`config.mk`:
```
export PLATFORM = ihp-sg13g2
export DESIGN_NAME = periph_bus_ctrl_flat
export DESIGN_NICKNAME = d
export VERILOG_FILES = /design/src/rtl/periph_bus_ctrl_if.sv /design/src/rtl/periph_bus_ctrl.sv /design/src/flat_wrapper.sv
export SDC_FILE = /design/constraint.sdc
export NUM_CORES = 1
export LEC_CHECK = 0
export ABC_CLOCK_PERIOD_IN_PS = 2500
export BUFFER_PORTS_ARGS = -buffer_cell sg13g2_buf_4
export CORE_ASPECT_RATIO = 0.8
export CORE_UTILIZATION = 48
export CTS_CLUSTER_SIZE = 5
export DETAILED_ROUTE_END_ITERATION = 7
export PLACE_DENSITY = 0.92
export SLEW_MARGIN = 20
export SYNTH_ARGS = -nofsm -noshare
export SYNTH_HDL_FRONTEND = slang
export SYNTH_SLANG_ARGS = --single-unit
```
`constraint.sdc`:
```
create_clock -name clk -period 2.5 [get_ports clk]
set_clock_uncertainty 0.15 [all_clocks]
set_input_delay 0.25 -clock clk [delete_from_list [all_inputs] [get_ports clk]]
set_output_delay 0.25 -clock clk [all_outputs]
set_load 0.02 [all_outputs]
```
`src/rtl/periph_bus_ctrl_if.sv`:
```
// CPU load/store and peripheral-slot signals of periph_bus_ctrl.
// master = the controller, slave = CPU, slots and read mux.
interface periph_bus_ctrl_if #(
  parameter int WIDTH  = 32,
  parameter int ADDR_W = 32
);
  logic              req;
  logic              we;
  logic [ADDR_W-1:0] addr;
  logic [WIDTH-1:0]  wdata;
  logic              done;
  logic [WIDTH-1:0]  rdata;
  logic              err;
  logic [4:0]        sel;
  logic              pwe;
  logic [ADDR_W-1:0] paddr;
  logic [WIDTH-1:0]  pwdata;
  logic [4:0]        pready;
  logic [2:0]        rdsel;
  logic [WIDTH-1:0]  readData;

  modport master (
    input  req, we, addr, wdata, pready, readData,
    output done, rdata, err, sel, pwe, paddr, pwdata, rdsel
  );

  modport slave (
    output req, we, addr, wdata, pready, readData,
    input  done, rdata, err, sel, pwe, paddr, pwdata, rdsel
  );
endinterface

```
`src/rtl/periph_bus_ctrl.sv`:
```
// Bus transaction controller: CPU request -> one of five peripheral slots -> one registered response.
// Optional ACCESS watchdog enabled by defining BUS_TIMEOUT_EN.
module periph_bus_ctrl #(
  parameter int WIDTH   = 32,
  parameter int ADDR_W  = 32,
  parameter int DEC_LSB = 12,
  parameter int TIMEOUT = 16
) (
  input  logic             clk,
  input  logic             rst,
  periph_bus_ctrl_if.master bus
);

  // state  | meaning
  // IDLE   | waiting for req; decode slot field
  // ACCESS | slot selected, waiting for its pready
  // RESP   | done pulse with registered rdata/err
  typedef enum logic [1:0] {
    IDLE   = 2'd0,
    ACCESS = 2'd1,
    RESP   = 2'd2
  } state_t;

  if (TIMEOUT < 2) begin : g_bad_timeout
    $error("periph_bus_ctrl: TIMEOUT must be at least 2");
  end

  state_t            state_q, state_d;
  logic [4:0]        sel_q, sel_d;
  logic              pwe_q, pwe_d;
  logic              done_q, done_d;
  logic              err_q, err_d;
  logic [WIDTH-1:0]  rdata_q, rdata_d;
  logic [2:0]        rdsel_q, rdsel_d;
  logic [ADDR_W-1:0] paddr_q, paddr_d;
  logic [WIDTH-1:0]  pwdata_q, pwdata_d;
  logic [3:0]        field;
  logic              slot_ready;

`ifdef BUS_TIMEOUT_EN
  localparam int TMO_W = $clog2(TIMEOUT + 1);
  logic [TMO_W-1:0]  tmo_q, tmo_d;
`endif

  assign field      = bus.addr[DEC_LSB+3:DEC_LSB];
  // sel_q is one-hot on the active slot, so this observes only pready[i]
  assign slot_ready = |(bus.pready & sel_q);

  always_comb begin
    state_d  = state_q;
    sel_d    = sel_q;
    pwe_d    = pwe_q;
    done_d   = 1'b0;
    err_d    = err_q;
    rdata_d  = rdata_q;
    rdsel_d  = rdsel_q;
    paddr_d  = paddr_q;
    pwdata_d = pwdata_q;
`ifdef BUS_TIMEOUT_EN
    tmo_d    = tmo_q;
`endif
    case (state_q)
      IDLE: begin
        sel_d = 5'b0;
        pwe_d = 1'b0;
        if (bus.req) begin
          paddr_d  = bus.addr;
          pwdata_d = bus.wdata;
          if (field < 4'd5) begin
            rdsel_d = field[2:0];
            sel_d   = 5'b00001 << field[2:0];
            pwe_d   = bus.we;
`ifdef BUS_TIMEOUT_EN
            tmo_d   = TMO_W'(TIMEOUT - 1);
`endif
            state_d = ACCESS;
          end else begin
            err_d   = 1'b1;
            rdata_d = '0;
            done_d  = 1'b1;
            state_d = RESP;
          end
        end
      end
      ACCESS: begin
        if (slot_ready) begin
          rdata_d = pwe_q ? '0 : bus.readData;
          err_d   = 1'b0;
          done_d  = 1'b1;
          sel_d   = 5'b0;
          pwe_d   = 1'b0;
          state_d = RESP;
        end
`ifdef BUS_TIMEOUT_EN
        else if (tmo_q == '0) begin
          rdata_d = '0;
          err_d   = 1'b1;
          done_d  = 1'b1;
          sel_d   = 5'b0;
          pwe_d   = 1'b0;
          state_d = RESP;
        end else begin
          tmo_d = tmo_q - 1'b1;
        end
`endif
      end
      RESP: begin
        sel_d   = 5'b0;
        pwe_d   = 1'b0;
        state_d = IDLE;
      end
      default: begin
        sel_d   = 5'b0;
        pwe_d   = 1'b0;
        state_d = IDLE;
      end
    endcase
  end

  always_ff @(posedge clk) begin
    if (rst) begin
      state_q  <= IDLE;
      sel_q    <= 5'b0;
      pwe_q    <= 1'b0;
      done_q   <= 1'b0;
      err_q    <= 1'b0;
      rdata_q  <= '0;
      rdsel_q  <= 3'd0;
      paddr_q  <= '0;
      pwdata_q <= '0;
`ifdef BUS_TIMEOUT_EN
      tmo_q    <= '0;
`endif
    end else begin
      state_q  <= state_d;
      sel_q    <= sel_d;
      pwe_q    <= pwe_d;
      done_q   <= done_d;
      err_q    <= err_d;
      rdata_q  <= rdata_d;
      rdsel_q  <= rdsel_d;
      paddr_q  <= paddr_d;
      pwdata_q <= pwdata_d;
`ifdef BUS_TIMEOUT_EN
      tmo_q    <= tmo_d;
`endif
    end
  end

  assign bus.sel    = sel_q;
  assign bus.pwe    = pwe_q;
  assign bus.done   = done_q;
  assign bus.err    = err_q;
  assign bus.rdata  = rdata_q;
  assign bus.rdsel  = rdsel_q;
  assign bus.paddr  = paddr_q;
  assign bus.pwdata = pwdata_q;

endmodule

```
`src/flat_wrapper.sv`:
```
// flat-port wrapper written by rule: the top's interface ports become plain ports
module periph_bus_ctrl_flat 
#(
  parameter int WIDTH   = 32,
  parameter int ADDR_W  = 32,
  parameter int DEC_LSB = 12,
  parameter int TIMEOUT = 16
)
  (clk, rst, bus_req, bus_we, bus_addr, bus_wdata, bus_pready, bus_readData, bus_done, bus_rdata, bus_err, bus_sel, bus_pwe, bus_paddr, bus_pwdata, bus_rdsel);
  periph_bus_ctrl_if #(.WIDTH(WIDTH), .ADDR_W(ADDR_W)) bus_i ();
  input  logic clk;
  input  logic rst;
  input wire logic [$bits(bus_i.req)-1:0] bus_req;
  input wire logic [$bits(bus_i.we)-1:0] bus_we;
  input wire logic [$bits(bus_i.addr)-1:0] bus_addr;
  input wire logic [$bits(bus_i.wdata)-1:0] bus_wdata;
  input wire logic [$bits(bus_i.pready)-1:0] bus_pready;
  input wire logic [$bits(bus_i.readData)-1:0] bus_readData;
  output wire logic [$bits(bus_i.done)-1:0] bus_done;
  output wire logic [$bits(bus_i.rdata)-1:0] bus_rdata;
  output wire logic [$bits(bus_i.err)-1:0] bus_err;
  output wire logic [$bits(bus_i.sel)-1:0] bus_sel;
  output wire logic [$bits(bus_i.pwe)-1:0] bus_pwe;
  output wire logic [$bits(bus_i.paddr)-1:0] bus_paddr;
  output wire logic [$bits(bus_i.pwdata)-1:0] bus_pwdata;
  output wire logic [$bits(bus_i.rdsel)-1:0] bus_rdsel;
  assign bus_i.req = bus_req;
  assign bus_i.we = bus_we;
  assign bus_i.addr = bus_addr;
  assign bus_i.wdata = bus_wdata;
  assign bus_i.pready = bus_pready;
  assign bus_i.readData = bus_readData;
  assign bus_done = bus_i.done;
  assign bus_rdata = bus_i.rdata;
  assign bus_err = bus_i.err;
  assign bus_sel = bus_i.sel;
  assign bus_pwe = bus_i.pwe;
  assign bus_paddr = bus_i.paddr;
  assign bus_pwdata = bus_i.pwdata;
  assign bus_rdsel = bus_i.rdsel;
  periph_bus_ctrl #(.WIDTH(WIDTH), .ADDR_W(ADDR_W), .DEC_LSB(DEC_LSB), .TIMEOUT(TIMEOUT)) u_core (.clk(clk), .rst(rst), .bus(bus_i));
endmodule
```
==> metrics.yaml, run 1 <==
setup_tns_final_ns: 0
metal3WireLength_mm: 8.56
p_leak_uw: 0.346
tritoncts: "built"
wire_length_on_metal2_mm: 14.9
rsz_0062_raised_after_global_routing: "false"
io_pins: 212
tritoncts.num_buffers: 17
syn-instance-count: 491
cts_resized: 0
clkSinkCount: 109
register_to_register_setup_slack_ns: 0.69
run_status: "finished, violations left"
cp_data_arrival_time_ns: 1.92
final_layout_size_suffix_gt1_frac: 0.255
ys.flop_type: "dfrbpq_1"
final_min_period_over_clock_period: 0.761
setup_viol: 0
ff2ff_path_depth: 6
drt_pass1_iterations: 5
initial_core_util: 0.491
die_height_microns: 155
grt_pass1_wl_mm: 36.8
grt_pass1_vias: 4883
min_period_ns: 1.90
post_route_worst_setup_slack_ns: 0.597
globalRouteOverflowTotal: 0
grt_util_all_layers: 0.116
io_buffer_count: 211
max_cap_viol_count: 0
hold_class: "in2reg"
worst_slew_margin_rel: 0.844
total_power_uw: 4430
worstSetupStartpointType: "input port"
synth.distinct_cells: 25
worst_voltage_drop_across_the_vdd_grid_mv: 7.28
dp_worst_setup_slack_ns: 0.636
pin_count_of_the_biggest_net_entering_global_routing: 17
h-tree-depth: 4
hp-start: "bus_wdata[18]"
slew_violations: 0
failed_checks: "fanout limit"
powerDensity_nw_per_um2: 310
drt_first_iter_violations: 261
worst_setup_hold_path_clk_slew_ns: 0.03
post_synthesis_cell_area_sq_um: 8590
worst_slew_pin_slew_ns: 0.390
cts-root-buf: "buf_8"
grt_antenna_before_repair: 0
number_of_post_cts_setup_repair_buffers: 0
yosys_register_bits: 109
compound_gate_portion_of_the_synthesized_area: 0.133
tapcell.inserted: 0
wl_per_cell_microns: 27.3
timing.final.hold_violations: 0
place_congestion: 0.559
die-area_sq_um: 28500
cts.path.max_buffers: 2
antenna_left: 0
area_delta_synth_final_pct: 66.0
synth_simple_gate_area_frac: 0.186
timing.critical_path.fanout_max: 8
hold_path_end: "u_core.bus.pwdata[18]"
die_width_microns: 185
num_vias: 4817
fanout_violations: 1
hpwl_mm: 18.0
crit_type: "in2reg"
wirelength_mm: 24.7
route.detailed.vias_per_inst: 5.33
clock_latency_ns: 0.30
synth_comb_area_leader: "simple AND/OR/NAND/NOR gates"
standard_cell_core_area_sq_um: 17500
postLayoutCoreUtil: 0.815
insertedDiodeCount: 0
yosys_warnings: 1
r2r_start: "u_core.bus.sel[1]"
critPathCaptureType: "flip-flop"
ys_seq_area_frac: 0.622
synthXorXnorAreaFrac: 0
synth_mux_area_frac: 0
detailroute.wirelength.metal4_mm: 1.21
avgSynthCellArea_sq_um: 17.5
critical_path.reg2reg.endpoint: "u_core.bus.rdata[21]"
cp.required_ns: 2.52
nNetsFinal: 1007
max_clock_freq_mhz: 526
placement_rows: 31
min_delay_path_depth: 3
drc: 0
-- worst max-delay path: stages --
cell and delay, ns:
dlygate4sd3_1 0.37, buf_4 0.10, o21ai_1 0.12, nand2_1 0.12
a221oi_1 0.38, buf_1 0.23, buf_1 0.19, a21o_1 0.15
-- metal layers --
layer,GRT usage,part of all wire,up-vias
Metal3,0.142,0.35,150
Metal4,0.00786,0.049,0
Metal5,0,0,-
Metal2,0.336,0.60,2258
Metal1,-,-,2409
-- how the worst max path moves through the flow --
stage / from / to / slack (ns) / cells after the start
2_1_floorplan: bus_pready[1] / u_core.bus.rdata[10] / 1.25 / 6
3_3_place_gp: bus_pready[1] / u_core.bus.rdata[26] / 0.72 / 7
3_5_place_dp: bus_pready[1] / u_core.bus.rdata[21] / 0.64 / 7
4_1_cts: bus_addr[12] / u_core.bus.rdata[21] / 0.62 / 8
5_1_grt: bus_addr[12] / u_core.bus.rdata[21] / 0.50 / 8
6_report: bus_addr[12] / u_core.bus.rdata[21] / 0.60 / 8
-- report_power, final --
group | internal, uW | total [uW] | switching, uW
Sequential | 2460 | 2490 | 31.1
Clock | 961 | 1450 | 493
Combinational | 248 | 485 | 238
-- state kept, by name (all words and copies together), names as in the netlist --
signal	count
u_core.bus.done	1
u_core.bus.err	1
u_core.bus.paddr	32
u_core.bus.pwdata	32
u_core.bus.pwe	1
u_core.bus.rdata	32
u_core.bus.rdsel	3
u_core.bus.sel	5
u_core.state_q	2
-- kinds of logic after synthesis --
logic type             after synthesis
AO/OA/AOI/OAI                      111
buffers and inverters               69
flip-flops                         109
other                                1
AND/OR/NAND/NOR                    201
-- Yosys cell counts (2+ instances only) --
master    instances  area, sq um
and4_1            2         29.0
nand2b_1          5         45.4
nand3_1           4         36.3
nor3_1           35          318
nand2_1         137          994
buf_8             3         70.8
inv_1            33          180
nor2b_1           2         18.1
nor4_1            5         54.4
buf_2             5         45.4
a21oi_1          72          653
or2_1             2         18.1
nor2_1            5         36.3
dfrbpq_1        109         5340
o21ai_1           2         18.1
a21o_1           35          445
buf_1            27          196
-- placed cells by master, fill, tap and decap left out --
master,instances
buf_4,211
nand2_1,137
dfrbpq_1,109
tiehi,109
a21oi_1,72
dlygate4sd3_1,65
buf_1,42
inv_1,36
nor3_1,35
a21o_1,35
buf_16,16
nand2b_1,5
nor2_1,5
nor4_1,5
nand3_1,4
o21ai_1,2
and4_1,2
nor2b_1,2
or2_1,2
buf_2,2
a22oi_1,1
nand4_1,1
a221oi_1,1
or3_1,1
nand3b_1,1
and2_1,1
buf_8,1
-- area by class of cell --
type	count	area, sq um
Clock buffer	17	749
Clock inverter	3	16.3
Fill cell	639	3230
Inverter	33	180
Multi-Input combinational cell	312	2740
Sequential cell	109	5340
Tie cell	109	791
Timing Repair Buffer	320	4450
-- metrics by stage --
| step | instances | cell area (sq um) | hold WS (ns) |
|---|---|---|---|
| after detailed placement | 818 | 12400 | 0.144 |
| after floorplan | 599 | 9370 | 0.155 |
| final | 903 | 14300 | 0.0143 |
| after global routing | 903 | 14300 | 0.0000468 |
| after CTS | 902 | 14200 | 0.00208 |
| after global placement | 818 | 12400 | 0.139 |
-- repair_timing --
item | CTS | global route
hold buffers | 64 | 1
endpoints found under the setup margin | 0 | 0
endpoints found under the hold margin | 65 | 1
Note: power is estimated with default switching activity, not from simulation.
==> run 2: changes to the inputs <==
ABC_CLOCK_PERIOD_IN_PS = 1900   (was 2500)
clock period = 1.9 ns   (was 2.5 ns; I/O delays follow)
==> run 2 against run 1 <==
- the run still ends with fanout limit unresolved
- clock power increased by 32%
- die area unchanged
- first-iteration DRC count is 47% higher
- sequential power grew 31%
- wire length is 8.9% higher
- largest cell class unchanged
- largest power group unchanged
- highest routed layer unchanged
==> metrics.yaml, run 2 (synthesis results as in run 1) <==
run_status: "finished, violations left"  # unchanged
failed_checks: "fanout limit"  # unchanged
fin_worst_hold_slack_ns: 0.0291  # was 0.0143 ns
hold_path_end: "u_core.bus.sel[2]"  # was u_core.bus.pwdata[18]
worst_slew_pin_slew_ns: 0.251  # was 0.390 ns
io_pins: 212  # unchanged
hp-start: "rst"  # was bus_wdata[18]
worstSetupStartpointType: "input port"  # unchanged
final_common_cell: "buf_4"  # unchanged
worst_setup_hold_path_clk_slew_ns: 0.03  # about the same
max_clock_freq_mhz: 577
grt_pass1_wl_mm: 39.8  # was 36.8 mm
powerDensity_nw_per_um2: 396  # was 310 nW/um^2
postLayoutCoreUtil: 0.847  # was 0.815
wirelength_mm: 26.9  # was 24.7 mm
clock_latency_ns: 0.29  # was 0.30 ns
globalRouteOverflowTotal: 0  # unchanged
detailed_place.area_sq_um: 12500  # was 12400 sq um
area_delta_synth_final_pct: 72.6  # was 66.0%
critical_path.reg2reg.endpoint: "u_core.bus.rdata[19]"  # was u_core.bus.rdata[21]
register_to_register_setup_slack_ns: 0.17  # was 0.69 ns
r2r_start: "u_core.bus.sel[1]"  # unchanged
worst_slew_margin_rel: 0.900  # was 0.844
antenna_left: 0  # unchanged
wl_per_cell_microns: 28.6  # was 27.3 microns
grt_pass1_vias: 5215  # was 4883
final_layout_size_suffix_gt1_frac: 0.244  # was 0.255
nNetsFinal: 1043  # was 1007
path_cells: "dlygate4sd3_1 > buf_4 > o21ai_1 > nand2_1 > a221oi_1 > buf_1 > buf_1 > a21o_1"  # unchanged
cts-root-buf: "buf_8"  # unchanged
max_stage_delay_ns: 0.38  # about the same
tapcell.inserted: 0  # unchanged
p_leak_uw: 0.329  # was 0.346 uW
hold_class: "in2reg"  # unchanged
insertedDiodeCount: 0  # unchanged
n_fill_cell: 559  # was 639
grt_antenna_before_repair: 0  # unchanged
drt_first_iter_violations: 383  # was 261
critPathCaptureType: "flip-flop"  # unchanged
max_cap_viol_count: 0  # unchanged
hpwl_mm: 17.8  # was 18.0 mm
tritoncts.num_buffers: 17  # unchanged
grt_util_all_layers: 0.126  # was 0.116
path_delay_family: "buffers and inverters"  # unchanged
tritoncts: "built"  # unchanged
wire_length_on_metal2_mm: 15.2  # was 14.9 mm
standard_cell_core_area_sq_um: 17500  # unchanged
die_height_microns: 155  # unchanged
timing.critical_path.mode_cell: "buf_1"  # unchanged
timing.final.hold_violations: 0  # unchanged
worst_voltage_drop_across_the_vdd_grid_mv: 28.3  # was 7.28 mV
layout.cells.most_common_list: "buf_4 (212), nand2_1 (137), dfrbpq_1 (109), tiehi (109), dlygate4sd3_1 (98)"  # was buf_4 (211), nand2_1 (137), dfrbpq_1 (109), tiehi (109), a21oi_1 (72)
io_buffer_count: 211  # unchanged
crit_type: "in2reg"  # unchanged
placement_rows: 31  # unchanged
min_delay_path_depth: 3  # unchanged
die-area_sq_um: 28500  # unchanged
ff2ff_path_depth: 6  # unchanged
register_area_sq_um: 5340  # unchanged
final_min_period_over_clock_period: 0.912
setup_viol: 0  # unchanged
route.detailed.vias_per_inst: 5.53  # was 5.33
timing.critical_path.slowest_stage_cell: "dlygate4sd3_1"  # was a221oi_1
clkSinkCount: 109  # unchanged
die_width_microns: 185  # unchanged
setup_tns_final_ns: 0  # unchanged
slew_violations: 0  # unchanged
cts.path.max_buffers: 2  # unchanged
fanout_violations: 1  # unchanged
place_congestion: 0.557  # was 0.559
drt_pass1_iterations: 5  # unchanged
num_vias: 5197  # was 4817
cp_data_arrival_time_ns: 1.74  # was 1.92 ns
pin_count_of_the_biggest_net_entering_global_routing: 17  # unchanged
min_period_ns: 1.73
metal3WireLength_mm: 9.06  # was 8.56 mm
rsz_0062_raised_after_global_routing: "false"  # unchanged
worst-path-stages: 8  # unchanged
multi_input_comb_area_sq_um: 2740  # unchanged
post_route_worst_setup_slack_ns: 0.167  # was 0.597 ns
detailroute.wirelength.metal4_mm: 2.58  # was 1.21 mm
timing.critical_path.fanout_max: 8  # unchanged
path_buf_inv: 4  # unchanged
dp_worst_setup_slack_ns: 0.296  # was 0.636 ns
stdcell_area_sq_um: 14800  # was 14300 sq um
h-tree-depth: 4  # unchanged
drc: 0  # unchanged
cp.required_ns: 1.91  # was 2.52 ns
initial_core_util: 0.491  # unchanged
-- run 2: worst register-to-register path, stage delays in order (launching register included) --
cell and delay [ns]:
dfrbpq_1 0.20, a22oi_1 0.15, nand4_1 0.28, a221oi_1 0.23
buf_1 0.23, buf_1 0.20, a21o_1 0.17
-- run 2: worst max-delay path by stage --
stage                            from                    to
detailed placement      bus_pready[1]  u_core.bus.rdata[21]
global route        u_core.bus.sel[1]  u_core.bus.rdata[19]
global placement        bus_pready[1]   u_core.bus.rdata[7]
CTS                      bus_addr[12]  u_core.bus.rdata[21]
finish                   bus_addr[12]  u_core.bus.rdata[19]
floorplan           u_core.bus.sel[1]  u_core.bus.rdata[10]
-- run 2: stage by stage --
stage,power (uW),instances
6_report,5870,939
5_1_grt,6030,939
4_1_cts,5860,938
3_5_place_dp,3830,821
3_3_place_gp,3810,821
2_1_floorplan,3530,599
-- run 2: cell type report --
class | count | share of cell area
tie cells | 109 | 0.0534
inverters | 33 | 0.0121
flip-flops and latches | 109 | 0.360
clock buffers | 17 | 0.0506
repair buffers | 356 | 0.338
multi-input cells | 312 | 0.185
clock inverters | 3 | 0.00110
-- run 2: report_power, final --
part           internal (uW)  switching, uW  total [uW]
Combinational            364            327         691
Sequential              3230           41.8        3270
Clock                   1260            643        1910
-- run 2: per-layer routing --
layer | vias up | GRT usage | share of wire
Metal5 | - | 0 | 0
Metal4 | 0 | 0.0178 | 0.096
Metal3 | 284 | 0.148 | 0.34
Metal2 | 2424 | 0.363 | 0.57
Metal1 | 2489 | - | -
-- run 2: timing repair --
action	in CTS	in global routing
resized for setup	0	0
hold buffers	97	1
setup buffers	0	0
endpoints found under the hold margin	105	1
==> run 3: changes to the inputs <==
HOLD_SLACK_MARGIN = 0.08   (was default)
==> run 3 against run 2 <==
- the run still ends with fanout limit unresolved
- wire length rose by 2.2%
- global-route usage rose by 0.35 points
- critical path depth is the same
- flip-flop and latch count is the same
- power is 0.18% higher
- cell count up 0.11%
- critical path type unchanged
==> metrics.yaml, run 3 (synthesis results as in run 1) <==
io_pins: 212  # unchanged
powerDensity_nw_per_um2: 396  # about the same
setup_viol: 0  # unchanged
hold_path_end: "u_core.bus.paddr[15]"  # was u_core.bus.sel[2]
hold_class: "reg2reg"  # was in2reg
drc: 0  # unchanged
place_congestion: 0.557  # unchanged
final_layout_size_suffix_gt1_frac: 0.244  # about the same
grt_pass1_vias: 5298  # was 5215
tritoncts: "built"  # unchanged
die_height_microns: 155  # unchanged
wl_per_cell_microns: 29.2  # was 28.6 microns
area_delta_synth_final_pct: 72.8  # was 72.6%
detailroute.wirelength.metal4_mm: 2.31  # was 2.58 mm
drt_first_iter_violations: 396  # was 383
nNetsFinal: 1044  # was 1043
critical_path.reg2reg.endpoint: "u_core.bus.rdata[23]"  # was u_core.bus.rdata[19]
initial_core_util: 0.491  # unchanged
tapcell.inserted: 0  # unchanged
insertedDiodeCount: 0  # unchanged
cts-root-buf: "buf_8"  # unchanged
cts.path.max_buffers: 2  # unchanged
slew_violations: 0  # unchanged
fanout_violations: 1  # unchanged
globalRouteOverflowTotal: 0  # unchanged
pin_count_of_the_biggest_net_entering_global_routing: 17  # unchanged
worst_slew_margin_rel: 0.909  # was 0.900
setup_tns_final_ns: 0  # unchanged
layout.cells.most_common_list: "buf_4 (212), nand2_1 (137), dfrbpq_1 (109), tiehi (109), dlygate4sd3_1 (99)"  # was buf_4 (212), nand2_1 (137), dfrbpq_1 (109), tiehi (109), dlygate4sd3_1 (98)
r2r_start: "u_core.bus.sel[3]"  # was u_core.bus.sel[1]
top_signal_layer_used: "Metal5"  # was Metal4
max_clock_freq_mhz: 588  # was 577 MHz
grt_util_all_layers: 0.129  # was 0.126
wire_length_on_metal2_mm: 15.9  # was 15.2 mm
min_delay_path_depth: 2  # was 3
cts_resized: 0  # unchanged
placement_rows: 31  # unchanged
final_min_period_over_clock_period: 0.895  # was 0.912
critPathLaunch: "bus_addr[12]"  # unchanged
critPathCaptureType: "flip-flop"  # unchanged
worst_setup_hold_path_clk_slew_ns: 0.03  # about the same
die_width_microns: 185  # unchanged
antenna_left: 0  # unchanged
timing.critical_path.fanout_max: 8  # unchanged
die-area_sq_um: 28500  # unchanged
cp_data_arrival_time_ns: 1.71  # was 1.74 ns
worstSetupStartpointType: "input port"  # unchanged
max_cap_viol_count: 0  # unchanged
hp-start: "u_core.bus.paddr[15]"  # was rst
drt_pass1_iterations: 5  # unchanged
clkSinkCount: 109  # unchanged
standard_cell_core_area_sq_um: 17500  # unchanged
grt_antenna_before_repair: 0  # unchanged
register_to_register_setup_slack_ns: 0.28  # was 0.17 ns
final_common_cell: "buf_4"  # unchanged
cp.required_ns: 1.91  # about the same
tritoncts.num_buffers: 17  # unchanged
p_leak_uw: 0.331  # was 0.329 uW
io_buffer_count: 211  # unchanged
clock_latency_ns: 0.29  # about the same
run_status: "finished, violations left"  # unchanged
hpwl_mm: 17.8  # unchanged
grt_pass1_wl_mm: 40.7  # was 39.8 mm
rsz_0062_raised_after_global_routing: "false"  # unchanged
wirelength_mm: 27.4  # was 26.9 mm
metal3WireLength_mm: 9.20  # was 9.06 mm
h-tree-depth: 4  # unchanged
ff2ff_path_depth: 6  # unchanged
fin_worst_hold_slack_ns: 0.153  # was 0.0291 ns
timing.final.hold_violations: 0  # unchanged
worst_voltage_drop_across_the_vdd_grid_mv: 8.06  # was 28.3 mV
num_vias: 5291  # was 5197
route.detailed.vias_per_inst: 5.63  # was 5.53
crit_type: "in2reg"  # unchanged
failed_checks: "fanout limit"  # unchanged
worst_slew_pin_slew_ns: 0.229  # was 0.251 ns
min_period_ns: 1.70  # was 1.73 ns
-- run 3: cell types whose count changed in the layout (fill, tap and decap cells not counted), sizes merged --
cell,change
dlygate4sd3,+1
-- run 3: what timing repair did --
action / 4_1_cts / 5_1_grt
setup buffers: 0 / 0
endpoints found under the hold margin: 108 / 0
hold buffers: 99 / 0
-- run 3: stage by stage --
stage	area [sq um]	total power, uW	cells	util	setup WS, ns
after floorplan	9370	3530	599	-	0.670
after global placement	12500	3810	821	0.712	0.357
after detailed placement	12500	3830	821	0.712	0.296
after CTS	14800	5860	940	0.848	0.278
after global routing	14800	6040	940	0.848	0.115
final	14800	5880	940	0.848	0.199
-- run 3: area by class of cell --
| type | instances | area [sq um] |
|---|---|---|
| flip-flops and latches | 109 | 5340 |
| repair buffers | 357 | 5030 |
| multi-input cells | 312 | 2740 |
| fillers | 547 | 2650 |
| tie cells | 109 | 791 |
| clock buffers | 17 | 749 |
| inverters | 33 | 180 |
| clock inverters | 3 | 16.3 |
-- run 3: layer usage --
| layer | global-route usage | vias to the layer above |
|---|---|---|
| Metal1 | - | 2488 |
| Metal2 | 0.375 | 2499 |
| Metal3 | 0.152 | 302 |
| Metal4 | 0.0173 | 2 |
| Metal5 | 0 | - |
-- run 3: how the worst max path moves through the flow --
stage,to,slack [ns]
4_1_cts,u_core.bus.rdata[21],0.28
3_3_place_gp,u_core.bus.rdata[7],0.36
5_1_grt,u_core.bus.rdata[23],0.12
3_5_place_dp,u_core.bus.rdata[21],0.30
2_1_floorplan,u_core.bus.rdata[10],0.67
6_report,u_core.bus.rdata[23],0.20
-- run 3: where the power goes --
part	total [uW]	internal (uW)	switching [uW]
logic	696	365	331
clock network	1910	1260	648
registers	3270	3230	42.5
-- run 3: worst max-delay path, stage by stage --
cell	delay [ns]
dlygate4sd3_1	0.37
buf_4	0.10
o21ai_1	0.14
nand2_1	0.14
a221oi_1	0.17
buf_1	0.21
buf_1	0.21
a21o_1	0.17
